### src/rtl/cpu_pkg.sv
// Shared CPU definitions: instruction field positions, opcode/funct values,
// ALU operation encodings and the decoded-control bundle.
package cpu_pkg;

    // Instruction field bit positions
    localparam int unsigned OpcHi   = 31;
    localparam int unsigned OpcLo   = 26;
    localparam int unsigned RsHi    = 25;
    localparam int unsigned RsLo    = 21;
    localparam int unsigned RtHi    = 20;
    localparam int unsigned RtLo    = 16;
    localparam int unsigned RdHi    = 15;
    localparam int unsigned RdLo    = 11;
    localparam int unsigned FunctHi = 5;
    localparam int unsigned FunctLo = 0;
    localparam int unsigned ImmHi   = 15;
    localparam int unsigned ImmLo   = 0;

    // Instruction register fields are always 5 bits wide
    localparam int unsigned RegFieldW = 5;

    // Opcodes
    localparam logic [5:0] OpRtype = 6'h00;
    localparam logic [5:0] OpBeq   = 6'h04;
    localparam logic [5:0] OpAddi  = 6'h08;
    localparam logic [5:0] OpLw    = 6'h23;
    localparam logic [5:0] OpSw    = 6'h2B;

    // R-type funct codes
    localparam logic [5:0] FnAdd = 6'h20;
    localparam logic [5:0] FnSub = 6'h22;
    localparam logic [5:0] FnAnd = 6'h24;
    localparam logic [5:0] FnOr  = 6'h25;
    localparam logic [5:0] FnSlt = 6'h2A;

    typedef enum logic [2:0] {
        AluAdd = 3'd0,
        AluSub = 3'd1,
        AluAnd = 3'd2,
        AluOr  = 3'd3,
        AluSlt = 3'd4
    } aluop_e;

    // Decoded control for one instruction. uses_rt marks formats that read rt
    // as a source (R-type, SW, BEQ) and feeds only the load-use check.
    typedef struct packed {
        logic                 regwrite;
        logic                 memread;
        logic                 memwrite;
        logic                 branch;
        logic                 alusrc;
        logic                 illegal;
        aluop_e               aluop;
        logic [RegFieldW-1:0] wa;
        logic                 uses_rt;
    } ctrl_t;

endpackage

### src/rtl/id_decode.sv
// Combinational instruction decoder: instruction word to control bundle.
module id_decode
    import cpu_pkg::*;
(
    input  logic [31:0] i_instr,
    output ctrl_t       o_ctrl
);

    logic [5:0]           w_opcode;
    logic [5:0]           w_funct;
    logic [RegFieldW-1:0] w_rt;
    logic [RegFieldW-1:0] w_rd;
    ctrl_t                w_ctrl;

    assign w_opcode = i_instr[OpcHi:OpcLo];
    assign w_funct  = i_instr[FunctHi:FunctLo];
    assign w_rt     = i_instr[RtHi:RtLo];
    assign w_rd     = i_instr[RdHi:RdLo];

    // Decode opcode/funct into control; illegal encodings keep only the illegal flag
    always_comb begin
        w_ctrl       = '0;
        w_ctrl.aluop = AluAdd;
        case (w_opcode)
            OpRtype: begin
                w_ctrl.uses_rt  = 1'b1;
                w_ctrl.regwrite = 1'b1;
                w_ctrl.wa       = w_rd;
                case (w_funct)
                    FnAdd:   w_ctrl.aluop = AluAdd;
                    FnSub:   w_ctrl.aluop = AluSub;
                    FnAnd:   w_ctrl.aluop = AluAnd;
                    FnOr:    w_ctrl.aluop = AluOr;
                    FnSlt:   w_ctrl.aluop = AluSlt;
                    default: w_ctrl.illegal = 1'b1;
                endcase
            end
            OpAddi: begin
                w_ctrl.regwrite = 1'b1;
                w_ctrl.alusrc   = 1'b1;
                w_ctrl.wa       = w_rt;
            end
            OpLw: begin
                w_ctrl.regwrite = 1'b1;
                w_ctrl.memread  = 1'b1;
                w_ctrl.alusrc   = 1'b1;
                w_ctrl.wa       = w_rt;
            end
            OpSw: begin
                w_ctrl.memwrite = 1'b1;
                w_ctrl.alusrc   = 1'b1;
                w_ctrl.uses_rt  = 1'b1;
            end
            OpBeq: begin
                w_ctrl.branch  = 1'b1;
                w_ctrl.aluop   = AluSub;
                w_ctrl.uses_rt = 1'b1;
            end
            default: w_ctrl.illegal = 1'b1;
        endcase

        if (w_ctrl.illegal) begin
            w_ctrl.regwrite = 1'b0;
            w_ctrl.aluop    = AluAdd;
            w_ctrl.wa       = '0;
        end
        // r0 is hardwired; never request a write to it
        if (w_ctrl.wa == '0) begin
            w_ctrl.regwrite = 1'b0;
        end
    end

    assign o_ctrl = w_ctrl;

endmodule

### src/rtl/id_stage.sv
// Instruction-decode stage: register-file addressing, decode, load-use hazard
// detection and the ID/EX pipeline register.
module id_stage
    import cpu_pkg::*;
#(
    parameter int unsigned N = 32,
    parameter int unsigned R = 5
) (
    input  logic         clock,
    input  logic         reset,
    input  logic         if_valid,
    input  logic [31:0]  if_instr,
    input  logic [N-1:0] if_pc,
    input  logic         flush,
    input  logic         ex_hold,
    output logic         id_stall,
    output logic [R-1:0] raA,
    output logic [R-1:0] raB,
    input  logic [N-1:0] rdA,
    input  logic [N-1:0] rdB,
    output logic         ex_valid,
    output logic         ex_regwrite,
    output logic         ex_memread,
    output logic         ex_memwrite,
    output logic         ex_branch,
    output logic         ex_alusrc,
    output logic         ex_illegal,
    output logic [2:0]   ex_aluop,
    output logic [N-1:0] ex_pc,
    output logic [N-1:0] ex_a,
    output logic [N-1:0] ex_b,
    output logic [N-1:0] ex_imm,
    output logic [R-1:0] ex_rs,
    output logic [R-1:0] ex_rt,
    output logic [R-1:0] ex_wa,
    output logic [31:0]  stall_count
);

    typedef struct packed {
        logic         valid;
        logic         regwrite;
        logic         memread;
        logic         memwrite;
        logic         branch;
        logic         alusrc;
        logic         illegal;
        logic [2:0]   aluop;
        logic [N-1:0] pc;
        logic [N-1:0] a;
        logic [N-1:0] b;
        logic [N-1:0] imm;
        logic [R-1:0] rs;
        logic [R-1:0] rt;
        logic [R-1:0] wa;
    } idex_t;

    ctrl_t        w_ctrl;
    logic [R-1:0] w_rs;
    logic [R-1:0] w_rt;
    logic [N-1:0] w_imm_ext;
    logic         w_hazard;
    logic         w_load_use;
    logic         w_upd;
    idex_t        w_idex_d;
    idex_t        r_idex;
    logic [31:0]  r_stall_count;
    logic [31:0]  w_stall_count_d;

    id_decode u_decode (
        .i_instr (if_instr),
        .o_ctrl  (w_ctrl)
    );

    assign w_rs      = R'(if_instr[RsHi:RsLo]);
    assign w_rt      = R'(if_instr[RtHi:RtLo]);
    assign w_imm_ext = {{(N-16){if_instr[ImmHi]}}, if_instr[ImmHi:ImmLo]};

    assign raA = w_rs;
    assign raB = w_rt;

    // A load in EX whose target is read by the instruction in ID must stall one cycle
    assign w_hazard = if_valid && r_idex.valid && r_idex.memread && (r_idex.rt != '0) &&
                      ((r_idex.rt == w_rs) || (w_ctrl.uses_rt && (r_idex.rt == w_rt)));

    // flush squashes ID, so neither a hold nor a hazard can stall IF that cycle
    assign id_stall   = !flush && (ex_hold || w_hazard);
    assign w_load_use = !flush && !ex_hold && w_hazard;

    // Next ID/EX contents: flush, hold, load-use bubble, then normal issue
    always_comb begin
        w_idex_d = '0;
        w_upd    = 1'b1;
        if (flush) begin
            w_idex_d = '0;
        end else if (ex_hold) begin
            w_upd = 1'b0;
        end else if (w_hazard) begin
            w_idex_d = '0;
        end else if (if_valid) begin
            w_idex_d.valid    = 1'b1;
            w_idex_d.regwrite = w_ctrl.regwrite;
            w_idex_d.memread  = w_ctrl.memread;
            w_idex_d.memwrite = w_ctrl.memwrite;
            w_idex_d.branch   = w_ctrl.branch;
            w_idex_d.alusrc   = w_ctrl.alusrc;
            w_idex_d.illegal  = w_ctrl.illegal;
            w_idex_d.aluop    = w_ctrl.aluop;
            w_idex_d.pc       = if_pc;
            w_idex_d.a        = rdA;
            w_idex_d.b        = rdB;
            w_idex_d.imm      = w_imm_ext;
            w_idex_d.rs       = w_rs;
            w_idex_d.rt       = w_rt;
            w_idex_d.wa       = R'(w_ctrl.wa);
        end
    end

    // Saturating stall counter next value
    always_comb begin
        w_stall_count_d = r_stall_count;
        if (w_load_use && (r_stall_count != '1)) begin
            w_stall_count_d = r_stall_count + 32'd1;
        end
    end

    // ID/EX pipeline register and stall counter
    always_ff @(posedge clock or negedge reset) begin
        if (!reset) begin
            r_idex        <= '0;
            r_stall_count <= '0;
        end else begin
            if (w_upd) begin
                r_idex <= w_idex_d;
            end
            r_stall_count <= w_stall_count_d;
        end
    end

    assign ex_valid    = r_idex.valid;
    assign ex_regwrite = r_idex.regwrite;
    assign ex_memread  = r_idex.memread;
    assign ex_memwrite = r_idex.memwrite;
    assign ex_branch   = r_idex.branch;
    assign ex_alusrc   = r_idex.alusrc;
    assign ex_illegal  = r_idex.illegal;
    assign ex_aluop    = r_idex.aluop;
    assign ex_pc       = r_idex.pc;
    assign ex_a        = r_idex.a;
    assign ex_b        = r_idex.b;
    assign ex_imm      = r_idex.imm;
    assign ex_rs       = r_idex.rs;
    assign ex_rt       = r_idex.rt;
    assign ex_wa       = r_idex.wa;
    assign stall_count = r_stall_count;

endmodule

### config.mk
export PLATFORM = asap7
export DESIGN_NAME = id_stage
export DESIGN_NICKNAME = d
export VERILOG_FILES = /design/src/rtl/cpu_pkg.sv /design/src/rtl/id_decode.sv /design/src/rtl/id_stage.sv
export SDC_FILE = /design/constraint.sdc
export NUM_CORES = 1
export LEC_CHECK = 0
export BUFFER_PORTS_ARGS = -buffer_cell BUFx2_ASAP7_75t_R
export CELL_PAD_IN_SITES_DETAIL_PLACEMENT = 1
export CELL_PAD_IN_SITES_GLOBAL_PLACEMENT = 1
export CORE_MARGIN = 1.2
export CORE_UTILIZATION = 35
export CORNER = TC
export CTS_BUF_LIST = BUFx8_ASAP7_75t_R
export DETAILED_ROUTE_END_ITERATION = 10
export PLACE_DENSITY = 0.73
export SLEW_MARGIN = 30
export SYNTH_ARGS = -nofsm -noshare
export SYNTH_HDL_FRONTEND = slang
export SYNTH_SLANG_ARGS = --single-unit
### constraint.sdc
# times in ps, capacitances in fF
create_clock -name clock -period 400 [get_ports clock]
set_input_delay 60 -clock clock [delete_from_list [all_inputs] [get_ports clock]]
set_output_delay 60 -clock clock [all_outputs]
set_load 3 [all_outputs]
=== After elaboration in Yosys (flattened, before gate mapping) ===
Index checks and enable logic that the tools add are counted.

* Register bits: 185
* Input bits: 133
* Output and inout port bits: 196
* Logic and storage cells: 71

* Add/subtract/negate cells: 1
* Eq/ne operators: 12
* Multiplexer cells: 20
* Reduce and logical (&&, ||, !) cells: 22

{| class="wikitable"
|+ Operators with widths
! cell !! count
|-
| two-way mux 153 bit || 4
|-
| equality test 6 bit, second input constant || 7
|-
| adder 32 x 1 -> 32 bit, second input constant || 1
|-
| inequality test 32 bit, second input constant || 1
|-
| case mux 3 bit (4 select lines) || 1
|-
| two-way mux 1 bit || 11
|-
| equality test 5 bit || 2
|-
| case mux 5 bit (2 select lines) || 1
|-
| logical AND 1 bit || 9
|-
| OR reduction 3 bit || 3
|-
| two-way mux 8 bit || 1
|-
| equality test 6 x 3 -> 1 bit, second input constant || 1
|-
| equality test 6 x 4 -> 1 bit, second input constant || 1
|-
| logical NOT 6 bit || 1
|-
| case mux 3 bit (2 select lines) || 1
|-
| logical NOT 5 bit || 1
|-
| nonzero test 5 bit || 1
|-
| OR reduction 5 bit || 1
|-
| OR reduction 4 bit || 1
|-
| logical NOT 1 bit || 2
|-
| logical OR 1 bit || 2
|-
| case mux 1 bit (2 select lines) || 1
|-
| OR reduction 2 bit || 1
|}

=== Depth between registers and ports, before layout ===
* Word-level depth: 11
* Mapped depth: 7
* Mapped depth without buffers: 6

=== By module ===
A second synthesis with hierarchy kept.

* Cell total of the unflattened synthesis: 722
* Area total of the unflattened synthesis: 111.566 um^2

{| class="wikitable"
|+ Modules (own cells, without submodules)
! module !! times used !! cells an instance !! area each (um^2)
|-
| id_stage || 1 || 667 || 106.070
|-
| id_decode || 1 || 55 || 5.497
|}

=== Worst setup path before layout ===
No wires, ideal clock.

* Kind: reg-to-reg
* From: register r_idex, in the netlist ex_rt[2]
* To: register r_stall_count[10] (netlist: stall_count[10])
* Setup time: 28.1 ps
* Arrival: 314.7 ps
* Setup slack: 57.2 ps
* Stages on the path, launching flop included: 8
* Path buffers: 1
* Period minus slack after synthesis: 342.8 ps
* Cell sequence: DFFASRHQNx1 > XNOR2x2 > OR5x1 > OA21x2 > OR4x1 > BUFx3 > OR5x1 > XNOR2x1

* Cells in the longest elaborated chain, start to end: 6

{| class="wikitable"
|+ RTL lines
! what !! RTL line !! source
|-
| start, declared || id_stage.sv:65 || <nowiki>idex_t r_idex;</nowiki>
|-
| start signal, assigned || id_stage.sv:133 || <nowiki>r_idex <= w_idex_d;</nowiki>
|-
| equality test 5 bit || id_stage.sv:83 || <nowiki>((r_idex.rt == w_rs) || (w_ctrl.uses_rt && (r_idex.rt == w_rt)));</nowiki>
|-
| logical AND 1 bit || id_stage.sv:83 ||
|-
| logical OR 1 bit || id_stage.sv:83 ||
|-
| logical AND 1 bit * || id_stage.sv:82 || <nowiki>assign w_hazard = if_valid && r_idex.valid && r_idex.memread && (r_idex.rt != '0) &&</nowiki>
|-
| logical AND 1 bit * || id_stage.sv:87 || <nowiki>assign w_load_use = !flush && !ex_hold && w_hazard;</nowiki>
|-
| logical AND 1 bit * || id_stage.sv:121 || <nowiki>if (w_load_use && (r_stall_count != '1)) begin</nowiki>
|-
| end signal, assigned || id_stage.sv:135 || <nowiki>r_stall_count <= w_stall_count_d;</nowiki>
|-
| end, declared || id_stage.sv:66 || <nowiki>logic [31:0] r_stall_count;</nowiki>
|}

Every way passes the cells marked *; elsewhere a longest branch is shown, timed or not.
A chain may end at the register's enable or synchronous reset.

=== Worst setup path after layout ===
* From: register r_idex, in the netlist ex_rt[4]
* To: output id_stall

* Cells in the longest elaborated chain, start to end: 6

{| class="wikitable"
|+ RTL lines
! what !! RTL line !! source
|-
| equality test 5 bit || id_stage.sv:83 ||
|-
| logical AND 1 bit || id_stage.sv:83 ||
|-
| logical OR 1 bit || id_stage.sv:83 ||
|-
| logical AND 1 bit * || id_stage.sv:82 ||
|-
| logical OR 1 bit * || id_stage.sv:86 || <nowiki>assign id_stall = !flush && (ex_hold || w_hazard);</nowiki>
|-
| logical AND 1 bit * || id_stage.sv:86 ||
|-
| end, declared || id_stage.sv:16 || <nowiki>output logic id_stall,</nowiki>
|}

Marked as above.

==> out/results.tsv <==
metric	value	unit
dr_total_vias	9097	
setup_viol_count_final	0	
grt_usage	0.0925	
numPlacedInstances	1271	
clock_tree.root_cell	BUFx8	
hold_class	primary input to async pin	
die_h	20.2	microns
gr-total-overflow	0	
clkLatencyLatePin	65	ps
worst_r2r_path_depth	7	
share_of_synthesized_registers_carrying_an_async_set_or_reset	1.00	
num_antenna_cells	0	
hold_violations	0	
cts_tree	built	
fmax	2.55	GHz
cts.sink_count	169	
io_pins	329	
r2r_end	ex_pc[10]$_DFFE_PN0P_	
avgViaCountPerCell	6.95	
tritoncts.num_buffers	17	
maxSlewViolCount	0	
post-route-min-period	392	ps
register_area	64.1	sq um
postLayoutCoreUtil	0.472	
most_frequent_cells_in_the_layout	BUFx2 (325), INVx1 (179), DFFASRHQNx1 (169), TIEHIx1 (169), AO32x1 (134)	
cts_max_path_buffers	2	
critical_path_required	340	ps
wl_per_cell	2.41	microns
rows	65	
multiInputGateArea	33.5	sq um
totalNegativeSetupSlack	0	ps
synthFlopType	DFFASRHQNx1	
cts_hold_buffers	0	
postSynthCellCount	707	
critical_path_arrival	332	ps
initial_utilization	0.356	
finalWirelength	3150	microns
fin_cells	1309	
syn_avg_cell_area	0.157	sq um
max_transition_margin	0.420	
outcome	complete, no violations	
gp_congestion	0.545	
detailedRoute.firstPassIterationCount	5	
area.growth.synth_to_final	32.6	%
place_hpwl	2350	microns
crit_path_max_fanout	4	
final.setup.worst_slack	8.01	ps
clock_transition_at_the_registers_of_the_reported_paths	20	ps
ys_seq_area_frac	0.578	
remaining_drc_errors	0	
die-area	408	sq um
power_per_standard_cell_area	5610	mW/mm^2
nNetsFinal	1300	
postRouteAntennaNets	0	
cts_htree_levels	4	
place_worst_setup_slack	25.2	ps
synth.distinct_cells	32	
register_bit_total_from_synthesis	169	
power.leakage	105	nW
critical_path.endpoint_type	primary output	
die_w	20.2	microns
share_of_the_clock_period_used_by_the_worst_path	0.980	
post_route_cells_drive_above_1_share	0.372	
rsz_0062_raised_after_global_routing	true	
placement.io_buffers	328	
cap_violations	0	
setup.worst_path.class	flop to primary output	
grt_pass1_vias	8366	
timing.clock.skew	5.27	ps
grt_first_pass_wirelength	4760	microns
irDropWorstVdd	2510	uV
layout.filler_cells	2095	
fp.coreArea	311	sq um
r2r_slack	21	ps
reg2reg_from	ex_rt[4]$_DFFE_PN0P_	
drt_first_iter_violations	269	
max_slew.worst_pin.slew	185	ps
post_layout_total_power	824	uW
cp-start-kind	flop	
ys.warnings.count	1	
grt_start_max_net_pins	71	
mappedNetlistArea	111	sq um
layout_commonest_cell	BUFx2	
[critical path, cell delays in order (launching register included)]
cell and delay, ps:
DFFASRHQNx1 67, AND5x1 31, OR4x1 46, OR4x1 38, OA33x2 46, AOI21x1 15, BUFx3 22
[cells by family (layout without fill, tap and decap cells)]
group / Yosys count / after routing / share of synthesized area
xor+xnor: 32 / 32 / 0.0465
simple gates: 84 / 84 / 0.0754
buf+inv: 252 / 556 / 0.119
other cells: 1 / 169 / 0.000395
flops: 169 / 169 / 0.578
compound gates: 169 / 169 / 0.180
[metrics by stage]
stage	instance area (sq um)	hold WS (ps)
2_1_floorplan	118	38.8
6_report	147	9.20
4_1_cts	147	9.21
5_1_grt	147	6.63
3_3_place_gp	142	61.3
3_5_place_dp	142	62.3
[layout make-up]
| type | count | share of cell area |
|---|---|---|
| Clock inverter | 14 | 0.00854 |
| Inverter | 179 | 0.0534 |
| Multi-Input combinational cell | 285 | 0.228 |
| Clock buffer | 17 | 0.0203 |
| Tap cell | 130 | 0.0258 |
| Tie cell | 169 | 0.0504 |
| Sequential cell | 169 | 0.436 |
| Timing Repair Buffer | 346 | 0.177 |
[worst max-delay path by stage]
| stage | start | endpoint | cells after the start |
|---|---|---|---|
| floorplan | ex_rt[2]$_DFFE_PN0P_ | stall_count[10]$_DFFE_PN0P_ | 7 |
| global route | ex_rt[4]$_DFFE_PN0P_ | id_stall | 6 |
| detailed placement | if_instr[29] | stall_count[10]$_DFFE_PN0P_ | 8 |
| finish | ex_rt[4]$_DFFE_PN0P_ | id_stall | 6 |
| CTS | ex_rt[4]$_DFFE_PN0P_ | id_stall | 6 |
| global placement | if_instr[29] | stall_count[10]$_DFFE_PN0P_ | 8 |
[layer usage]
| layer | GRT usage | wire length [microns] | vias up |
|---|---|---|---|
| M1 | - | - | 3179 |
| M2 | 0.206 | 1110 | 5042 |
| M3 | 0.170 | 1420 | 664 |
| M4 | 0.0432 | 393 | 212 |
| M5 | 0.0404 | 235 | 0 |
| M6 | 0 | 0 | 0 |
| M7 | 0 | 0 | - |
[cell usage after synthesis (all sizes together) (2+ instances only)]
master     count  area share
NOR2          10      0.0079
OAI21          6      0.0063
OR5            7      0.0074
OR2            8      0.0063
OA211          3      0.0032
AND5           2      0.0021
OR3           19       0.015
OR4           18       0.017
INV          179       0.071
XNOR2         32       0.046
BUF           73       0.048
NOR3           5      0.0072
AO32         134        0.14
AO22           5      0.0059
OA31           2      0.0039
AO21           5      0.0039
DFFASRHQN    169        0.58
AND2           8      0.0063
OA21           7      0.0065
AND3           2      0.0016
AND4           3      0.0028
AOI21          2      0.0021
[flip-flops by register name, indices dropped and copies added, names as in the netlist, 3 cells and up]
signal and count:
ex_a 32, ex_b 32, ex_pc 32, stall_count 32
ex_imm 16, ex_rs 5, ex_rt 5, ex_wa 5
ex_aluop 3
[timing repair]
action / in CTS / in global routing
setup buffers: 6 / 1
resized for setup: 0 / 1
endpoints found under the setup margin: 1 / 1
pin swaps: 0 / 3
[report_power, final]
part	leakage [nW]	internal, mW	switching, mW
Sequential	25.5	0.322	0.00457
Clock	5.54	0.162	0.196
Combinational	73.7	0.0529	0.0864
Power figures use the tool's default switching activity.
